--- src/rtl/fetch_pc_gen.sv ---
`default_nettype none
// +--------------------------------------------------------------------------+
// | fetch_pc_gen : fetch-side PC sequencer, one-deep instruction buffer.      |
// | Revision     : 1.0                                                        |
// +--------------------------------------------------------------------------+
module fetch_pc_gen #(
  parameter int unsigned       ADDR_W   = 15,
  parameter int unsigned       DATA_W   = 16,
  parameter int unsigned       INC      = 1,
  parameter logic [ADDR_W-1:0] RESET_PC = '0
) (
  input  logic              clk,
  input  logic              rst,
  input  logic              stall,
  input  logic              branch_taken,
  input  logic [ADDR_W-1:0] branch_target,
  input  logic              jump,
  input  logic [ADDR_W-1:0] jump_target,
  output logic              imem_req_valid,
  input  logic              imem_req_ready,
  output logic [ADDR_W-1:0] imem_addr,
  input  logic              imem_rsp_valid,
  input  logic [DATA_W-1:0] imem_rsp_data,
  output logic              inst_valid,
  output logic [DATA_W-1:0] inst_out,
  output logic [ADDR_W-1:0] inst_pc,
  input  logic              inst_ready,
  output logic [ADDR_W-1:0] pcaddinp,
  output logic              PCWrite
);

  typedef enum logic [1:0] {
    S_IDLE = 2'd0,
    S_REQ  = 2'd1,
    S_WAIT = 2'd2,
    S_HOLD = 2'd3
  } state_t;

  localparam logic [ADDR_W-1:0] INC_A = ADDR_W'(INC);

  state_t            state_q, state_d;
  logic [ADDR_W-1:0] pc_q, pc_d;
  logic [ADDR_W-1:0] inst_pc_q, inst_pc_d;
  logic [ADDR_W-1:0] pcaddinp_q, pcaddinp_d;
  logic [DATA_W-1:0] inst_out_q, inst_out_d;
  logic              drop_q, drop_d;
  logic              inst_valid_q, inst_valid_d;
  logic              pcwrite_q, pcwrite_d;

  logic              redirect;
  logic [ADDR_W-1:0] tgt;
  logic              fire;
  logic              take;
  logic              pc_load;

  assign redirect       = jump | branch_taken;
  assign tgt            = jump ? jump_target : branch_target;
  assign imem_req_valid = (state_q == S_REQ) & ~stall;
  assign fire           = imem_req_valid & imem_req_ready;
  assign take           = inst_valid_q & inst_ready & ~stall;

  always_comb begin
    state_d      = state_q;
    pc_d         = pc_q;
    drop_d       = drop_q;
    inst_valid_d = inst_valid_q;
    inst_out_d   = inst_out_q;
    inst_pc_d    = inst_pc_q;
    pc_load      = 1'b0;

    case (state_q)
      S_IDLE: begin
        state_d = S_REQ;
        if (redirect) begin
          pc_d    = tgt;
          pc_load = 1'b1;
        end
      end
      S_REQ: begin
        if (redirect) begin
          pc_d    = tgt;
          pc_load = 1'b1;
        end
        if (fire) begin
          state_d = S_WAIT;
          drop_d  = redirect;
        end
      end
      S_WAIT: begin
        if (imem_rsp_valid) begin
          // A redirect or a pending drop both discard this response.
          if (redirect) begin
            pc_d    = tgt;
            pc_load = 1'b1;
            drop_d  = 1'b0;
            state_d = S_REQ;
          end else if (drop_q) begin
            drop_d  = 1'b0;
            state_d = S_REQ;
          end else begin
            inst_out_d   = imem_rsp_data;
            inst_pc_d    = pc_q;
            inst_valid_d = 1'b1;
            pc_d         = pc_q + INC_A;
            pc_load      = 1'b1;
            state_d      = S_HOLD;
          end
        end else if (redirect) begin
          pc_d    = tgt;
          pc_load = 1'b1;
          drop_d  = 1'b1;
        end
      end
      S_HOLD: begin
        if (redirect) begin
          inst_valid_d = 1'b0;
          pc_d         = tgt;
          pc_load      = 1'b1;
          state_d      = S_REQ;
        end else if (take) begin
          inst_valid_d = 1'b0;
          state_d      = S_REQ;
        end
      end
      default: state_d = S_IDLE;
    endcase

    pcwrite_d  = pc_load;
    pcaddinp_d = pc_load ? pc_d : pcaddinp_q;
  end

  always_ff @(posedge clk) begin
    if (rst) begin
      state_q      <= S_IDLE;
      pc_q         <= RESET_PC;
      drop_q       <= 1'b0;
      inst_valid_q <= 1'b0;
      inst_out_q   <= '0;
      inst_pc_q    <= '0;
      pcaddinp_q   <= RESET_PC;
      pcwrite_q    <= 1'b0;
    end else begin
      state_q      <= state_d;
      pc_q         <= pc_d;
      drop_q       <= drop_d;
      inst_valid_q <= inst_valid_d;
      inst_out_q   <= inst_out_d;
      inst_pc_q    <= inst_pc_d;
      pcaddinp_q   <= pcaddinp_d;
      pcwrite_q    <= pcwrite_d;
    end
  end

  assign imem_addr  = pc_q;
  assign inst_valid = inst_valid_q;
  assign inst_out   = inst_out_q;
  assign inst_pc    = inst_pc_q;
  assign pcaddinp   = pcaddinp_q;
  assign PCWrite    = pcwrite_q;

endmodule
`default_nettype wire

--- config.mk ---
export PLATFORM = asap7
export DESIGN_NAME = fetch_pc_gen
export DESIGN_NICKNAME = d
export VERILOG_FILES = /design/src/rtl/fetch_pc_gen.sv
export SDC_FILE = /design/constraint.sdc
export NUM_CORES = 1
export LEC_CHECK = 0
export ABC_AREA = 0
export BUFFER_PORTS_ARGS = -buffer_cell BUFx2_ASAP7_75t_R
export CORE_ASPECT_RATIO = 0.7
export CORE_MARGIN = 3
export CORE_UTILIZATION = 50
export CORNER = BC
export CTS_BUF_LIST = BUFx4_ASAP7_75t_R
export CTS_CLUSTER_SIZE = 20
export DETAILED_ROUTE_END_ITERATION = 6
export HOLD_SLACK_MARGIN = 5.0
export PLACE_DENSITY = 0.79
export SLEW_MARGIN = 20
export SYNTH_ARGS = -nofsm -noshare
export SYNTH_HDL_FRONTEND = slang
export SYNTH_SLANG_ARGS = --single-unit
--- constraint.sdc ---
# times in ps, capacitances in fF
create_clock -name clk -period 380 [get_ports clk]
set_clock_uncertainty 5 [all_clocks]
set_input_delay 0 -clock clk [delete_from_list [all_inputs] [get_ports clk]]
set_output_delay 0 -clock clk [all_outputs]
set_load 0.5 [all_outputs]
--- asap7_excerpts/config.mk ---
# From asap7/config.mk (excerpt)
# The design's config.mk overrides what is set with ?=.
export DONT_USE_CELLS          = *x1p*_ASAP7* *xp*_ASAP7*
export DONT_USE_CELLS          += SDF* ICG*
export PLACE_DENSITY ?= 0.60
export MIN_ROUTING_LAYER       ?= M2
export MIN_CLK_ROUTING_LAYER   ?= M4
export MAX_ROUTING_LAYER       ?= M7
--- asap7_excerpts/tech.lef ---
# From asap7/lef/asap7_tech_1x_201209.lef (excerpt)
LAYER M2
  TYPE ROUTING ;
  DIRECTION HORIZONTAL ;
  WIDTH 0.018 ;
  PITCH 0.045 0.036 ;
END M2
LAYER M3
  TYPE ROUTING ;
  DIRECTION VERTICAL ;
  PITCH 0.036 ;
  WIDTH 0.018 ;
END M3
LAYER M4
  TYPE ROUTING ;
  DIRECTION HORIZONTAL ;
  PITCH 0.048 ;
  WIDTH 0.024 ;
END M4
LAYER M5
  TYPE ROUTING ;
  DIRECTION VERTICAL ;
  PITCH 0.048 ;
  WIDTH 0.024 ;
END M5
LAYER M6
  TYPE ROUTING ;
  DIRECTION HORIZONTAL ;
  PITCH 0.064 ;
  WIDTH 0.032 ;
END M6
LAYER M7
  TYPE ROUTING ;
  DIRECTION VERTICAL ;
  PITCH 0.064 ;
  WIDTH 0.032 ;
  TYPE ROUTING ;
  DIRECTION VERTICAL ;
END M7
# From asap7/lef/asap7sc7p5t_28_R_1x_220121a.lef (excerpt)
SITE asap7sc7p5t
  CLASS CORE ;
  SIZE 0.054 BY 0.270 ;
END asap7sc7p5t
--- asap7_excerpts/setRC.tcl ---
# From asap7/setRC.tcl (excerpt)
# Resistance in kohm and capacitance in fF, per um of wire. Final timing uses extracted values instead.
set_layer_rc -layer M2 -resistance 4.62311E-02 -capacitance 1.84542E-01
set_layer_rc -layer M3 -resistance 3.63251E-02 -capacitance 1.53955E-01
set_layer_rc -layer M4 -resistance 2.03083E-02 -capacitance 1.89434E-01
set_layer_rc -layer M5 -resistance 1.93005E-02 -capacitance 1.71593E-01
set_layer_rc -layer M6 -resistance 1.18619E-02 -capacitance 1.76146E-01
set_layer_rc -layer M7 -resistance 1.25311E-02 -capacitance 1.47030E-01
set_wire_rc -signal -resistance 3.23151E-02 -capacitance 1.73323E-01
set_wire_rc -clock -resistance 5.13971E-02 -capacitance 1.44549E-01
--- asap7_excerpts/cells.lib ---
/* An excerpt, not the whole library; the values are those that the flow read. Cells: for some kinds
   of gate, the type with the most instances after synthesis (run 1). Some cells of the worst setup
   path after synthesis (run 1) are included. Delay tables are given for some arcs of that path, cut
   to the rows and columns near its slews and loads. Where several tables fit an arc's edges, the
   slowest sets its delay; tables that set no delay on this path are left out. Units and nominal
   conditions, the same in each file, are given once. Everything else is left out. */
/* asap7/lib/NLDM/asap7sc7p5t_AO_RVT_FF_nldm_211120.lib.gz */
library (asap7sc7p5t_AO_RVT_FF_nldm_211120) {
  delay_model : table_lookup;
  capacitive_load_unit (1,ff);
  leakage_power_unit : "1pW";
  time_unit : "1ps";
  voltage_unit : "1V";
  nom_temperature : 0;
  nom_voltage : 0.77;
  operating_conditions (PVT_0P77V_0C) {
    process : 1;
    temperature : 0;
    voltage : 0.77;
  }
  lu_table_template (delay_template_7x7_x1) {
    variable_1 : input_net_transition;
    variable_2 : total_output_net_capacitance;
  }
  cell (AO21x1_ASAP7_75t_R) {
    area : 0.08748;
    leakage_power () {
      value : 82.0151;
    }
    pin (Y) {
      direction : output;
      function : "(A1 * A2) + (B)";
    }
    pin (A1) {
      direction : input;
      capacitance : 0.620008;
      rise_capacitance : 0.620008;
      fall_capacitance : 0.611597;
    }
    pin (A2) {
      direction : input;
      capacitance : 0.634173;
      rise_capacitance : 0.634173;
      fall_capacitance : 0.634001;
    }
    pin (B) {
      direction : input;
      capacitance : 0.634463;
      rise_capacitance : 0.626818;
      fall_capacitance : 0.634463;
    }
  }
  cell (AOI211x1_ASAP7_75t_R) {
    area : 0.17496;
    pin (Y) {
      direction : output;
      function : "(!A1 * !B * !C) + (!A2 * !B * !C)";
      timing () {
        related_pin : "B";
        timing_sense : negative_unate;
        timing_type : combinational;
        when : "(!A1 * A2 * !C)";
        cell_rise (delay_template_7x7_x1) {
          index_1 ("5, 10");
          index_2 ("0.72, 1.44");
          values ( \
            "9.34377, 12.1395", \
            "10.4852, 13.2972" \
          );
        }
      }
    }
    pin (A1) {
      direction : input;
      capacitance : 0.91577;
      rise_capacitance : 0.9071;
      fall_capacitance : 0.91577;
    }
    pin (A2) {
      direction : input;
      capacitance : 0.997;
      rise_capacitance : 0.981187;
      fall_capacitance : 0.997;
    }
    pin (B) {
      direction : input;
      capacitance : 0.975073;
      rise_capacitance : 0.958762;
      fall_capacitance : 0.975073;
    }
    pin (C) {
      direction : input;
      capacitance : 1.05968;
      rise_capacitance : 1.05968;
      fall_capacitance : 1.05803;
    }
  }
}
/* asap7/lib/NLDM/asap7sc7p5t_INVBUF_RVT_FF_nldm_220122.lib.gz */
library (asap7sc7p5t_INVBUF_RVT_FF_nldm_211120) {
  lu_table_template (delay_template_7x7_x1) {
    variable_1 : input_net_transition;
    variable_2 : total_output_net_capacitance;
  }
  cell (BUFx3_ASAP7_75t_R) {
    area : 0.08748;
    pin (Y) {
      direction : output;
      function : "A";
      timing () {
        related_pin : "A";
        timing_sense : positive_unate;
        timing_type : combinational;
        cell_fall (delay_template_7x7_x1) {
          index_1 ("10, 20");
          index_2 ("2.88, 5.76");
          values ( \
            "15.4008, 18.1104", \
            "18.4813, 21.196" \
          );
        }
      }
    }
    pin (A) {
      direction : input;
      capacitance : 0.693513;
      rise_capacitance : 0.693366;
      fall_capacitance : 0.693513;
    }
  }
  cell (INVx1_ASAP7_75t_R) {
    area : 0.04374;
    leakage_power () {
      value : 32.6162;
    }
    pin (Y) {
      direction : output;
      function : "!A";
    }
    pin (A) {
      direction : input;
      capacitance : 0.683716;
      rise_capacitance : 0.683678;
      fall_capacitance : 0.683716;
    }
  }
}
/* asap7/lib/NLDM/asap7sc7p5t_OA_RVT_FF_nldm_211120.lib.gz */
library (asap7sc7p5t_OA_RVT_FF_nldm_211120) {
  cell (OA211x2_ASAP7_75t_R) {
    area : 0.11664;
    leakage_power () {
      value : 109.87;
    }
    pin (Y) {
      direction : output;
      function : "(A1 * B * C) + (A2 * B * C)";
    }
    pin (A1) {
      direction : input;
      capacitance : 0.541166;
      rise_capacitance : 0.536639;
      fall_capacitance : 0.541166;
    }
    pin (A2) {
      direction : input;
      capacitance : 0.570419;
      rise_capacitance : 0.570067;
      fall_capacitance : 0.570419;
    }
    pin (B) {
      direction : input;
      capacitance : 0.437017;
      rise_capacitance : 0.437017;
      fall_capacitance : 0.430291;
    }
    pin (C) {
      direction : input;
      capacitance : 0.447261;
      rise_capacitance : 0.447261;
      fall_capacitance : 0.439142;
    }
  }
}
/* asap7/lib/NLDM/asap7sc7p5t_SIMPLE_RVT_FF_nldm_211120.lib.gz */
library (asap7sc7p5t_SIMPLE_RVT_FF_nldm_250407) {
  lu_table_template (delay_template_7x7) {
    variable_1 : input_net_transition;
    variable_2 : total_output_net_capacitance;
  }
  cell (AND5x1_ASAP7_75t_R) {
    area : 0.11664;
    pin (Y) {
      direction : output;
      function : "(A * B * C * D * E)";
      timing () {
        related_pin : "D";
        timing_sense : positive_unate;
        timing_type : combinational;
        cell_fall (delay_template_7x7) {
          index_1 ("10, 20");
          index_2 ("5.76, 11.52");
          values ( \
            "29.9202, 43.3653", \
            "33.2821, 46.7168" \
          );
        }
      }
    }
    pin (A) {
      direction : input;
      capacitance : 0.565781;
      rise_capacitance : 0.563914;
      fall_capacitance : 0.565781;
    }
    pin (B) {
      direction : input;
      capacitance : 0.521039;
      rise_capacitance : 0.521039;
      fall_capacitance : 0.510908;
    }
    pin (C) {
      direction : input;
      capacitance : 0.519626;
      rise_capacitance : 0.519626;
      fall_capacitance : 0.508592;
    }
    pin (D) {
      direction : input;
      capacitance : 0.519304;
      rise_capacitance : 0.519304;
      fall_capacitance : 0.507665;
    }
    pin (E) {
      direction : input;
      capacitance : 0.560405;
      rise_capacitance : 0.560405;
      fall_capacitance : 0.547897;
    }
  }
  cell (OR4x1_ASAP7_75t_R) {
    area : 0.10206;
    pin (Y) {
      direction : output;
      function : "(A) + (B) + (C) + (D)";
      timing () {
        related_pin : "C";
        timing_sense : positive_unate;
        timing_type : combinational;
        cell_fall (delay_template_7x7) {
          index_1 ("10, 20");
          index_2 ("0.72, 1.44");
          values ( \
            "25.9044, 28.7735", \
            "27.6714, 30.5369" \
          );
        }
      }
    }
    pin (A) {
      direction : input;
      capacitance : 0.65693;
      rise_capacitance : 0.65693;
      fall_capacitance : 0.65538;
    }
    pin (B) {
      direction : input;
      capacitance : 0.613645;
      rise_capacitance : 0.602144;
      fall_capacitance : 0.613645;
    }
    pin (C) {
      direction : input;
      capacitance : 0.612334;
      rise_capacitance : 0.599666;
      fall_capacitance : 0.612334;
    }
    pin (D) {
      direction : input;
      capacitance : 0.630443;
      rise_capacitance : 0.61667;
      fall_capacitance : 0.630443;
    }
  }
}
/* asap7/lib/NLDM/asap7sc7p5t_SEQ_RVT_FF_nldm_220123.lib */
library (asap7sc7p5t_SEQ_RVT_FF_nldm_220123) {
  lu_table_template (delay_template_7x7) {
    variable_1 : input_net_transition;
    variable_2 : total_output_net_capacitance;
  }
  cell (DFFHQNx1_ASAP7_75t_R) {
    area : 0.2916;
    leakage_power () {
      value : 150.698;
    }
    pin (QN) {
      direction : output;
      function : "IQN";
      timing () {
        related_pin : "CLK";
        timing_sense : non_unate;
        timing_type : rising_edge;
        cell_fall (delay_template_7x7) {
          index_1 ("5, 10, 20");
          index_2 ("2.88, 5.76");
          values ( \
            "41.5655, 50.4255", \
            "43.095, 51.954", \
            "45.8049, 54.6668" \
          );
        }
      }
    }
    pin (CLK) {
      direction : input;
      capacitance : 0.52201;
      rise_capacitance : 0.517449;
      fall_capacitance : 0.52201;
    }
    pin (D) {
      direction : input;
      capacitance : 0.62135;
      rise_capacitance : 0.62135;
      fall_capacitance : 0.619256;
    }
    ff (IQN,IQNN) {
      clocked_on : "CLK";
      next_state : "!D";
    }
  }
}
Word-level counts from Yosys, hierarchy flattened
Index checks and enable logic that the tools add are counted.
{ "word_totals": {"register_bits": 66} }
{ "classes": {"n_eq_ne": 9, "addsub": 1, "bitwise": 8, "mux": 28, "reduce_logical": 8} }
{ "ops": {"columns": ["cell", "count"], "rows": [
  ["two-way mux 15 bit", 5],
  ["one-hot mux 15 bit (2 select lines)", 1],
  ["adder 15 x 1 -> 15 bit, second input constant", 1],
  ["two-way mux 1 bit", 12],
  ["two-way mux 2 bit", 6],
  ["!= test 2 bit, second input constant", 4],
  ["one-hot mux 2 bit (4 select lines)", 1],
  ["!= test 3 bit, second input constant", 2],
  ["one-hot mux 1 bit (2 select lines)", 3],
  ["AND reduction 3 bit", 2],
  ["AND reduction 5 bit", 1],
  ["AND 1 bit", 4],
  ["== test 2 bit, second input constant", 2],
  ["AND reduction 4 bit", 1],
  ["nonzero test 2 bit", 2],
  ["NOT 1 bit", 3],
  ["OR reduction 3 bit", 1],
  ["== test 2 x 1 -> 1 bit, second input constant", 1],
  ["zero test 2 bit", 1],
  ["OR 1 bit", 1]
]} }

Longest topological paths before layout
Gate-level depths: netlist (run 1).
{ "logic_depth": {"ltp_word": 5, "ltp_mapped": 8, "mapped_depth_nobuf": 5} }

Least setup slack after synthesis (run 1)
No wires, ideal clock.
{ "synth_timing": {"path_kind": "reg-to-reg", "start": "register pc_q[5], in the netlist imem_addr[5]", "end": "register pcaddinp_q[13], in the netlist pcaddinp[13]", "setup_time_ps": 14.5, "slack_ps": 171.8, "required_ps": 360.5, "path_buffers": 1, "stages_incl_launch_ff": 7, "t_arrival_ps": 188.7, "synth_period_minus_slack_ps": 208.2, "cell_sequence": "DFFHQNx1 -> OR5x1 -> OR5x1 -> BUFx3 -> OR4x1 -> AND5x1 -> AOI211x1"} }
{ "synth_between": {"elab_chain_cells": 5} }
{ "synth_rtl": {"columns": ["item", "line", "rtl"], "rows": [
  ["start, declared", "42", "logic [ADDR_W-1:0] pc_q, pc_d;"],
  ["start signal, assigned", "144", "pc_q <= pc_d;"],
  ["adder 15 x 1 -> 15 bit", "104", "pc_d = pc_q + INC_A;"],
  ["two-way mux 15 bit", "97", "end else if (drop_q) begin"],
  ["two-way mux 15 bit", "92", "if (redirect) begin"],
  ["two-way mux 15 bit", "90", "if (imem_rsp_valid) begin"],
  ["one-hot mux 15 bit (2 select lines)", "71", "case (state_q)"],
  ["end signal, assigned", "149", "pcaddinp_q <= pcaddinp_d;"],
  ["end, declared", "44", "logic [ADDR_W-1:0] pcaddinp_q, pcaddinp_d;"]
]} }
Every way passes these cells.
A chain may end at the register's enable or synchronous reset.

Final worst setup path (run 1)
{ "layout_timing": {"start": "register state_q[0]", "end": "register pcaddinp_q[1], in the netlist pcaddinp[1]"} }
{ "layout_between": {"elab_chain_cells": 3, "word_cells_on_any_way": 7} }
{ "layout_rtl": {"columns": ["item", "line", "rtl"], "rows": [
  ["start, declared", "41", "state_t state_q, state_d;"],
  ["start signal, assigned", "143", "state_q <= state_d;"],
  ["== test 2 x 1 -> 1 bit (tied with other cells)", "71", null],
  ["OR reduction 3 bit (no source line)", null, null],
  ["one-hot mux 15 bit (2 select lines) / one-hot mux 1 bit (2 select lines) (equally long branches)", "71", null]
]} }
Several ways; a longest one is shown, not always the timed one.

Cells and area after synthesis (run 1), for the excerpt's cell types
{ "synth_cells_by_type": {"columns": ["lib_cell", "count", "area_um2"], "rows": [
  ["INVx1", 76, 3.324],
  ["DFFHQNx1", 66, 19.246],
  ["OA211x2", 40, 4.666],
  ["AO21x1", 33, 2.887],
  ["AND5x1", 4, 0.467],
  ["OR4x1", 4, 0.408],
  ["AOI211x1", 3, 0.525],
  ["BUFx3", 3, 0.262],
  ["other types (22)", 160, 16.665],
  ["total", 389, 48.449]
]} }

Slew, load and delay along the worst setup path after synthesis (run 1)
No wires, ideal clock.
{ "synth_launch": {"path_kind": "reg-to-reg", "launch_clock_arrival_ps": 0.0} }
{ "synth_path_arcs": {"columns": ["lib_cell", "arc", "edges", "input_slew_ps", "fanout", "load_fF", "arc_delay_ps"], "rows": [
  ["DFFHQNx1", "CLK to QN", "rise to fall", 0.0, 6, 4.13, 43.9],
  ["OR5x1", "B to Y", "fall to fall", 30.6, 3, 1.82, 37.3],
  ["OR5x1", "C to Y", "fall to fall", 17.5, 1, 0.69, 31.9],
  ["BUFx3", "A to Y", "fall to fall", 11.5, 6, 5.67, 18.5],
  ["OR4x1", "C to Y", "fall to fall", 12.7, 2, 1.13, 28.0],
  ["AND5x1", "D to Y", "fall to fall", 12.0, 1, 0.98, 19.4],
  ["AOI211x1", "B to Y", "fall to rise", 8.1, 1, 0.62, 9.7]
]} }
{ "synth_path_end": {"t_arrival_ps": 188.7, "required_ps": 360.5, "slack_ps": 171.8} }

==> results.json, run 1 <==
{
  "run_status": "finished clean",
  "cp_num_cells": 5,
  "grt_util_m2_pct": 14.3,
  "post_route_cells_drive_above_1_share_pct": 57.9,
  "layout.cells.non_filler": 713,
  "synth_warnings": 1,
  "pwr-share-comb_pct": 22.3,
  "regToRegStartpoint": "state_q[0]$_SDFFE_PP0P_",
  "vias": 5022,
  "maxSlewViolCount": 0,
  "synthCells": 389,
  "finalCritPeriodShare_pct": 69.5,
  "syn_avg_cell_area_sq_um": 0.125,
  "ys_ff_latch": 66,
  "startpoint": "state_q[0]$_SDFFE_PP0P_",
  "finalHoldViolCount": 0,
  "finalSetupTns_ps": 0,
  "regArea_sq_um": 19.2,
  "rsz0062_at_grt": "false",
  "viasPerCell": 7.04,
  "start_kind": "flop",
  "grt_pass1_vias": 4333,
  "r2r_slack_ps": 116,
  "synthArstFlopShare_pct": 0,
  "clock-root-buffer": "BUFx4",
  "synthesis.area_sq_um": 48.4,
  "tightest_slew_ps": 115,
  "areaGrowthSynthToFinish_pct": 44.1,
  "m3_usage_pct": 13.4,
  "wl_per_cell_um": 2.42,
  "hold_path.class": "input port to flop",
  "port_buffers": 117,
  "hpwl_um": 1120,
  "io_pins": 118,
  "ys_dominant_reg_cell": "DFFHQNx1",
  "fillers": 396,
  "cts_tree": "done",
  "power_mw": 0.584,
  "grt_max_degree": 38,
  "min_period_ps": 264,
  "reg2reg_to": "pcaddinp[1]$_SDFFE_PP0P_",
  "firstDrtPassIters": 4,
  "seqPwrFrac_pct": 48.6,
  "power.density_nw_per_um2": 8360,
  "synth_cell_types": 30,
  "drc": 0,
  "postLayoutCellArea_sq_um": 69.8,
  "cts_resized": 0,
  "gr-max-usage-layer": "M2",
  "max_slew_margin_pct": 64.0,
  "mostFrequentLayoutCells": "273 x BUFx2, 76 x INVx1, 66 x DFFHQNx1, 40 x OA211x2, 33 x AO21x1",
  "worstPathRequired_ps": 414,
  "cp_num_buf_inv": 1,
  "seq_area_frac_synth_pct": 39.7,
  "start_util_pct": 52.8,
  "cts_sinks": 66,
  "grt-ovfl-total": 0,
  "r2r_cells": 5,
  "swShare_pct": 28.7,
  "power.switching_mw": 0.167,
  "worstSetupEndpoint": "pcaddinp[1]$_SDFFE_PP0P_",
  "totalWireLength_um": 1730,
  "slowest_stage": "NAND2x1",
  "synth_nets": 443,
  "power_leakage_nw": 43.3,
  "cts_max_level": 3,
  "post_dp_cell_area_sq_um": 57.0,
  "multi_input_area_sq_um": 23.9,
  "grt_pass1_wl_um": 2280,
  "initialDrtViolationCount": 123,
  "grtUsageTotal_pct": 7.24,
  "fmax_ghz": 3.78,
  "use_m4_pct": 3.52,
  "numCtsBuffers": 9,
  "max_cap_violations": 0,
  "mostFrequentLayoutCell": "BUFx2",
  "critPathMaxStageDelay_ps": 66,
  "std_cell_rows": 29,
  "ant_nets": 0,
  "crit_chain": "INVx1 -> OR3x1 -> NAND2x1 -> AND2x2 -> AO32x1",
  "die-area_sq_um": 253,
  "gp_congestion": 0.543,
  "setup_viol": 0,
  "crit_fanout": 19,
  "crit_family": "simple AND/OR/NAND/NOR gates",
  "core-area_sq_um": 91.8,
  "ir_worst_vdd_mv": 2.46,
  "cp-end-kind": "flop",
  "dieHeight_um": 14.2,
  "path_class": "flop to flop",
  "dp_cells": 541,
  "fp.dieW_um": 17.8,
  "nets": 704,
  "p_clk_share_pct": 29.1,
  "clk_pin_slew_ps": 17,
  "cts_buffer_depth": 2,
  "clk_latency_ps": 48,
  "worstPathArrival_ps": 298,
  "antennaDiodeCount": 0,
  "p_int_mw": 0.416
}
==> registers in the layout, summed over array words and instances (netlist names) <==
| signal | flops |
|---|---|
| inst_out | 16 |
| state_q | 2 |
| inst_valid | 1 |
| imem_addr | 15 |
| PCWrite | 1 |
| inst_pc | 15 |
| drop_q | 1 |
| pcaddinp | 15 |
==> cell usage after synthesis (6+ instances only) <==
| cell | count | area share [%] |
|---|---|---|
| NOR2x1 | 12 | 2.2 |
| OA21x2 | 14 | 2.9 |
| XNOR2x2 | 9 | 3.0 |
| DFFHQNx1 | 66 | 40 |
| AND2x2 | 14 | 2.5 |
| INVx1 | 76 | 6.9 |
| BUFx2 | 23 | 3.5 |
| AOI21x1 | 9 | 2.2 |
| AOI22x1 | 6 | 1.8 |
| OA211x2 | 40 | 9.6 |
| NAND2x1 | 8 | 1.4 |
| AO21x1 | 33 | 6.0 |
| OR3x1 | 30 | 5.4 |
==> worst min-delay path by stage <==
stage                     slack [ps]  cells after the start                         to            start
after floorplan                   -2                      2   imem_addr[11]$_SDFF_PP0_  jump_target[11]
after global placement            13                      3   imem_addr[11]$_SDFF_PP0_  jump_target[11]
after detailed placement          13                      3   imem_addr[11]$_SDFF_PP0_  jump_target[11]
after CTS                        -19                      3    imem_addr[6]$_SDFF_PP0_   jump_target[6]
after global routing               8                      5  pcaddinp[12]$_SDFFE_PP0P_             jump
final                              7                      5  pcaddinp[12]$_SDFFE_PP0P_             jump
==> logic make-up after synthesis <==
group           synth area share, %
simple gates                   16.9
xor+xnor                       3.34
compound gates                 29.2
flops                          39.7
buf+inv                        10.9
==> area by class of cell <==
class | instances | share of cell area, %
Clock buffer | 10 | 1.46
Clock inverter | 6 | 0.585
Inverter | 76 | 4.76
Multi-Input combinational cell | 221 | 34.3
Sequential cell | 66 | 27.6
Tap cell | 58 | 2.42
Timing Repair Buffer | 276 | 28.9
==> metal layers <==
metal  wire length, um  vias up
M1                   -     1851
M3                 779      498
M4                 245      115
M5                 173        2
M6                   0        0
M2                 529     2556
M7                   0        -
==> timing repair <==
item	CTS	global route
hold endpoints to repair	51	30
setup buffers	0	0
hold buffers	114	42
==> stage by stage <==
step / hold slack, ps / worst slack (ps) / util, %
3_3_place_gp: 13.3 / 124 / 62.1
4_1_cts: -19.0 / 122 / 72.7
2_1_floorplan: -1.69 / 172 / -
3_5_place_dp: 13.3 / 120 / 62.1
6_report: 6.86 / 116 / 76.1
5_1_grt: 7.92 / 109 / 76.1
==> worst reg2reg max path, delay by kind of cell (launching register included) <==
kind            cells  stage delay (ps)
flops               1               56
simple gates        3              157
buf+inv             1               19
compound gates      1               19
==> power groups by stage <==
stage | logic [mW] | clock network (mW) | registers [mW]
finish | 0.130 | 0.170 | 0.284
floorplan | 0.0624 | 0 | 0.290
CTS | 0.117 | 0.168 | 0.283
global route | 0.135 | 0.176 | 0.284
global placement | 0.0915 | 0 | 0.292
detailed placement | 0.0924 | 0 | 0.292
(Power assumes the default switching activity.)
==> inputs of run 2 (changes only) <==
--- a/config.mk
+++ b/config.mk
@@ -5,17 +5,17 @@
 export SDC_FILE = /design/constraint.sdc
 export NUM_CORES = 1
 export LEC_CHECK = 0
-export ABC_AREA = 0
+export ABC_AREA = 1
 export BUFFER_PORTS_ARGS = -buffer_cell BUFx2_ASAP7_75t_R
 export CORE_ASPECT_RATIO = 0.7
 export CORE_MARGIN = 3
-export CORE_UTILIZATION = 50
+export CORE_UTILIZATION = 49
 export CORNER = BC
 export CTS_BUF_LIST = BUFx4_ASAP7_75t_R
 export CTS_CLUSTER_SIZE = 20
 export DETAILED_ROUTE_END_ITERATION = 6
 export HOLD_SLACK_MARGIN = 5.0
-export PLACE_DENSITY = 0.79
+export PLACE_DENSITY = 0.8
 export SLEW_MARGIN = 20
 export SYNTH_ARGS = -nofsm -noshare
 export SYNTH_HDL_FRONTEND = slang
==> constraint.sdc (replaced) <==
# times in ps, capacitances in fF
create_clock -name clk -period 240 [get_ports clk]
set_clock_uncertainty 5 [all_clocks]
set_input_delay 0 -clock clk [delete_from_list [all_inputs] [get_ports clk]]
set_output_delay 0 -clock clk [all_outputs]
set_load 0.5 [all_outputs]
==> run 2 against run 1 <==
Effect of this change:
- cell area barely moved
- global-route usage fell by 0.37 points
- largest power group unchanged
- worst setup slack worse by 100 ps
- maximum frequency increased by 15%
- non-clock buffer count shrank 33
- largest cell class unchanged
- total power grew 60%
==> results.json, run 2 <==
{
  "run_status": "finished clean",
  "critPathMaxStageDelay_ps": 52,
  "min-delay-start": "branch_target[12]",
  "crit_fanout": 32,
  "clk_pin_slew_ps": 16,
  "mostFrequentLayoutCells": "234 x BUFx2, 78 x INVx1, 75 x OA21x2, 65 x DFFHQNx1, 35 x AO21x1",
  "start_kind": "flop",
  "seq_area_frac_synth_pct": 38.0,
  "synth_warnings": 1,
  "power_mw": 0.933,
  "start_util_pct": 51.7,
  "regToRegStartpoint": "state_q[0]$_SDFFE_PP0P_",
  "tightest_slew_ps": 90.2,
  "port_buffers": 117,
  "dp_cells": 583,
  "setup_slack_ps": 11.1,
  "post_dp_cell_area_sq_um": 59.5,
  "grt_max_degree": 34,
  "vias": 4603,
  "syn_avg_cell_area_sq_um": 0.120,
  "cp_num_cells": 9,
  "fp.dieW_um": 18.2,
  "path_class": "flop to flop",
  "mostFrequentLayoutCell": "BUFx2",
  "yosysMostFrequentCell": "INVx1",
  "finalCritPeriodShare_pct": 95.4,
  "synth_nets": 475,
  "finalHoldViolCount": 0,
  "cp-end-kind": "flop",
  "drc": 0,
  "initialDrtViolationCount": 33,
  "clk_latency_ps": 46,
  "cts_tree": "done",
  "cp_num_buf_inv": 4,
  "synth.area.top_cells": "DFFHQNx1 38%, OA21x2 15%, AOI21x1 7.6%, INVx1 6.7%, AO21x1 6.0%",
  "ys_dominant_reg_cell": "DFFHQNx1",
  "cts_max_level": 3,
  "fmax_ghz": 4.37,
  "crit_family": "buffers and inverters",
  "wl_m4_um": 256,
  "std_cell_rows": 30,
  "grt_pass1_vias": 4430,
  "nets": 708,
  "maxSlewViolCount": 0,
  "core-area_sq_um": 98.0,
  "synth_common_cells": "78 x INVx1, 75 x OA21x2, 66 x DFFHQNx1",
  "io_pins": 118,
  "hpwl_um": 1090,
  "postLayoutCellArea_sq_um": 69.8,
  "place_ws_ps": 10.4,
  "layout.cells.non_filler": 718,
  "post_route_cells_drive_above_1_share_pct": 55.0,
  "die-area_sq_um": 263,
  "setup_viol": 0,
  "totalWireLength_um": 1480,
  "power_leakage_nw": 41.5,
  "wl_m3_um": 668,
  "hold_ws_ps": 6.61,
  "max_slew_margin_pct": 71.8,
  "rsz0062_at_grt": "false",
  "hold_path.class": "input port to flop",
  "fillers": 546,
  "reg2reg_to": "inst_out[3]$_SDFFE_PP0P_",
  "crit_chain": "INVx3 -> NOR2x2 -> NAND2x2 -> INVx3 -> NAND2x2 -> BUFx4f -> OA21x2 -> OA21x2 -> BUFx2",
  "cts_buffer_depth": 2,
  "synthArstFlopShare_pct": 0,
  "power.density_nw_per_um2": 13400,
  "worstHoldEndpoint": "pcaddinp[12]$_SDFFE_PP0P_",
  "areaGrowthSynthToFinish_pct": 37.7,
  "numCtsBuffers": 9,
  "firstDrtPassIters": 4,
  "cts_sinks": 66,
  "r2r_cells": 9,
  "grt-ovfl-total": 0,
  "ys_ff_latch": 66,
  "gp_congestion": 0.538,
  "ir_worst_vdd_mv": 3.82,
  "synth_top_area_share_pct": 38.0,
  "synthCells": 421,
  "fin_util_pct": 71.2,
  "clock-root-buffer": "BUFx4",
  "dieHeight_um": 14.5,
  "ant_nets": 0,
  "wl_m2_um": 486,
  "wl_per_cell_um": 2.07,
  "worstPathRequired_ps": 274,
  "viasPerCell": 6.41,
  "worstPathArrival_ps": 263,
  "r2r_slack_ps": 11,
  "synthesis.area_sq_um": 50.7,
  "synth_cell_types": 29,
  "min_period_ps": 229,
  "antennaDiodeCount": 0,
  "largest_reg_flops": 16,
  "yosys.area.top_type": "DFFHQNx1",
  "min_delay_path_depth": 8,
  "grt_pass1_wl_um": 2260,
  "finalSetupTns_ps": 0,
  "max_cap_violations": 0,
  "grtUsageTotal_pct": 6.87,
  "slowest_stage": "DFFHQNx2"
}
## run 2: cell count changes in the layout (fill, tap and decap cells not counted), sizes merged, moves of 10 or more
cell | previous run | this run
OAI21 | 2 | 12
AOI21 | 9 | 33
NOR2 | 12 | 37
NAND2 | 8 | 19
XNOR2 | 10 | 0
OR3 | 30 | 0
OA21 | 14 | 75
BUF | 286 | 254
OA211 | 40 | 1
## run 2: final cells by class
type,count,area (sq um),share of cell area (%)
Clock buffer,11,1.12,1.61
Multi-Input combinational cell,251,25.7,36.9
Inverter,83,3.75,5.37
Tap cell,60,1.75,2.51
Sequential cell,66,19.3,27.6
Clock inverter,4,0.262,0.376
Timing Repair Buffer,243,17.9,25.6
## run 2: worst max-delay path by stage
| stage | from | endpoint |
|---|---|---|
| 2_1_floorplan | state_q[0]$_SDFFE_PP0P_ | inst_pc[12]$_SDFFE_PP0P_ |
| 3_3_place_gp | state_q[0]$_SDFFE_PP0P_ | inst_out[6]$_SDFFE_PP0P_ |
| 3_5_place_dp | state_q[0]$_SDFFE_PP0P_ | inst_out[6]$_SDFFE_PP0P_ |
| 4_1_cts | state_q[0]$_SDFFE_PP0P_ | inst_out[3]$_SDFFE_PP0P_ |
| 5_1_grt | state_q[0]$_SDFFE_PP0P_ | inst_out[0]$_SDFFE_PP0P_ |
| 6_report | state_q[0]$_SDFFE_PP0P_ | inst_out[3]$_SDFFE_PP0P_ |
## run 2: worst register-to-register path: stages (launching register included)
cell and delay [ps]:
DFFHQNx2 52, INVx3 13, NOR2x2 14, NAND2x2 23, INVx3 16, NAND2x2 13
BUFx4f 28, OA21x2 29, OA21x2 16, BUFx2 13
## run 2: logic make-up after synthesis
logic type	after synthesis	synth area share [%]
and+or+nand+nor	87	16.6
AOI/OAI and AO/OA	161	33.2
buffers and inverters	104	11.2
xor gates and xnor gates	3	0.978
DFF	66	38.0
## run 2: per-layer routing
metal	part of all wire [%]	global-route usage [%]	vias up
M2	33	13.1	2423
M1	-	-	1815
M7	0	0	-
M4	17	5.11	71
M6	0	0	0
M3	45	13.1	292
M5	4.9	2.29	2
## run 2: timing repair
item                                   4_1_cts  5_1_grt
hold buffers                               117        0
setup endpoints to repair                    0       14
endpoints found under the hold margin       53        0
gates resized for setup                      0        2
setup buffers                                0        3
## run 2: where the power goes
group | total, mW | internal (mW) | switching, mW
Sequential | 0.451 | 0.435 | 0.0159
Combinational | 0.222 | 0.122 | 0.101
Clock | 0.260 | 0.115 | 0.145
Total | 0.933 | 0.672 | 0.262
==> inputs of run 3 (changes only) <==
--- a/config.mk
+++ b/config.mk
@@ -9,13 +9,13 @@
 export BUFFER_PORTS_ARGS = -buffer_cell BUFx2_ASAP7_75t_R
 export CORE_ASPECT_RATIO = 0.7
 export CORE_MARGIN = 3
-export CORE_UTILIZATION = 49
+export CORE_UTILIZATION = 30
 export CORNER = BC
 export CTS_BUF_LIST = BUFx4_ASAP7_75t_R
 export CTS_CLUSTER_SIZE = 20
 export DETAILED_ROUTE_END_ITERATION = 6
 export HOLD_SLACK_MARGIN = 5.0
-export PLACE_DENSITY = 0.8
+export PLACE_DENSITY = 0.54
 export SLEW_MARGIN = 20
 export SYNTH_ARGS = -nofsm -noshare
 export SYNTH_HDL_FRONTEND = slang
==> run 3 against run 2 <==
Effect of this change:
- clock power hardly changed
- worst setup slack lost 3.6 ps
- critical endpoint is now inst_pc[11]$_SDFFE_PP0P_
- via count decreased by 4.0%
- hold slack lost 1.1 ps
- sequential power about the same
- cell area rose by 0.44%
- cell count increased by 2.1%
- combinational power about the same
- total power rose by 0.31%
- flip-flop and latch count is the same
- critical path depth shrank 1
==> results.json, run 3 (synthesized netlist as in run 2, its figures left out) <==
{
  "port_buffers": 117,
  "fillers": 885,
  "worstPathRequired_ps": 273,
  "antennaDiodeCount": 0,
  "ir_worst_vdd_mv": 3.83,
  "numCtsBuffers": 9,
  "mostFrequentLayoutCell": "BUFx2",
  "std_cell_rows": 39,
  "clk_latency_ps": 46,
  "firstDrtPassIters": 4,
  "rsz0062_at_grt": "false",
  "drc": 0,
  "max_cap_violations": 0,
  "crit_fanout": 32,
  "critPathMaxStageDelay_ps": 51,
  "multi_input_area_sq_um": 25.7,
  "regArea_sq_um": 19.2,
  "power_mw": 0.936,
  "cts_tree": "done",
  "tightest_slew_ps": 94.4,
  "io_pins": 118,
  "die-area_sq_um": 363,
  "finalSetupTns_ps": 0,
  "crit_chain": "INVx3 -> NOR2x2 -> NAND2x2 -> INVx3 -> NAND2x2 -> BUFx3 -> OA21x2 -> OA21x2",
  "grt-ovfl-total": 0,
  "postLayoutCellArea_sq_um": 70.1,
  "grt_max_degree": 34,
  "setup_viol": 0,
  "nets": 705,
  "totalWireLength_um": 1570,
  "wl_m4_um": 196,
  "dieHeight_um": 16.9,
  "gp_congestion": 0.538,
  "run_status": "finished clean",
  "wl_per_cell_um": 2.14,
  "cts_sinks": 66,
  "core-area_sq_um": 163,
  "slowest_stage": "DFFHQNx1",
  "finalCritPeriodShare_pct": 96.9,
  "grt_pass1_wl_um": 2310,
  "cp_num_buf_inv": 3,
  "clock-root-buffer": "BUFx4",
  "mostFrequentLayoutCells": "232 x BUFx2, 78 x INVx1, 75 x OA21x2, 66 x DFFHQNx1, 35 x AO21x1",
  "vias": 4418,
  "cp-end-kind": "flop",
  "viasPerCell": 6.03,
  "start_util_pct": 31.0,
  "min_period_ps": 233,
  "post_route_cells_drive_above_1_share_pct": 54.7,
  "largest_reg_flops": 16,
  "areaGrowthSynthToFinish_pct": 38.3,
  "finalHoldViolCount": 0,
  "start_kind": "flop",
  "max_slew_margin_pct": 70.5,
  "grt_pass1_vias": 4317,
  "clk_pin_slew_ps": 16,
  "fmax_ghz": 4.30,
  "path_class": "flop to flop",
  "post_dp_cell_area_sq_um": 60.3,
  "maxSlewViolCount": 0,
  "hold_path.class": "input port to flop",
  "initialDrtViolationCount": 83,
  "cts_buffer_depth": 2,
  "worstPathArrival_ps": 266,
  "hpwl_um": 1230,
  "wl_m2_um": 604,
  "hold_ws_ps": 5.50,
  "fp.dieW_um": 21.5,
  "power_leakage_nw": 41.1,
  "grtUsageTotal_pct": 5.16,
  "ant_nets": 0,
  "wl_m3_um": 632,
  "power.density_nw_per_um2": 13400,
  "cts_setup_buffers": 0,
  "crit_family": "buffers and inverters",
  "cts_max_level": 3
}
## run 3: changes by cell type in the layout (fill, tap and decap cells not counted), sizes merged
cell | before | now
BUF | 254 | 251
## run 3: worst reg2reg max path, stage delays in order (launching register included)
cell      delay (ps)
DFFHQNx1          51
INVx3             15
NOR2x2            15
NAND2x2           26
INVx3             18
NAND2x2           13
BUFx3             33
OA21x2            34
OA21x2            16
## run 3: repair_timing
action | CTS | global route
resized for setup | 0 | 0
hold buffers | 115 | 0
endpoints found under the setup margin | 0 | 5
hold endpoints to repair | 51 | 0
## run 3: area by class of cell
type	instances	area share [%]
timing repair buffer	240	25.2
multi-input combinational	251	36.7
clock buffer	11	1.60
sequential	66	27.5
tap	78	3.25
inverter	83	5.35
clock inverter	4	0.375
## run 3: power breakdown
part / internal (mW) / switching [mW] / leakage, nW
combinational: 0.122 / 0.101 / 29.4
clock: 0.115 / 0.148 / 1.00
sequential: 0.435 / 0.0157 / 10.7
total: 0.672 / 0.264 / 41.1
## run 3: routing by layer
layer | part of all wire (%) | vias up | GRT usage (%)
M1 | - | 1809 | -
M2 | 39 | 2305 | 10.8
M3 | 40 | 216 | 8.82
M4 | 13 | 86 | 3.05
M5 | 8.5 | 2 | 2.87
M6 | 0 | 0 | 0
M7 | 0 | - | 0
## run 3: worst paths after layout
check,from,end,slack [ps],cells past startpoint
max reg2reg,state_q[0]$_SDFFE_PP0P_,inst_pc[11]$_SDFFE_PP0P_,7,8
min reg2reg,pcaddinp[0]$_SDFFE_PP0P_,pcaddinp[0]$_SDFFE_PP0P_,36,1
min,rst,inst_valid$_SDFFE_PP0P_,6,4
max,state_q[0]$_SDFFE_PP0P_,inst_pc[11]$_SDFFE_PP0P_,7,8
## run 3: through the flow
stage / cells / util [%] / setup slack, ps
2_1_floorplan: 421 / - / 39.7
3_3_place_gp: 603 / 36.9 / 13.3
3_5_place_dp: 603 / 36.9 / 9.80
4_1_cts: 733 / 42.9 / 12.8
5_1_grt: 733 / 42.9 / 0.529
6_report: 733 / 42.9 / 7.49
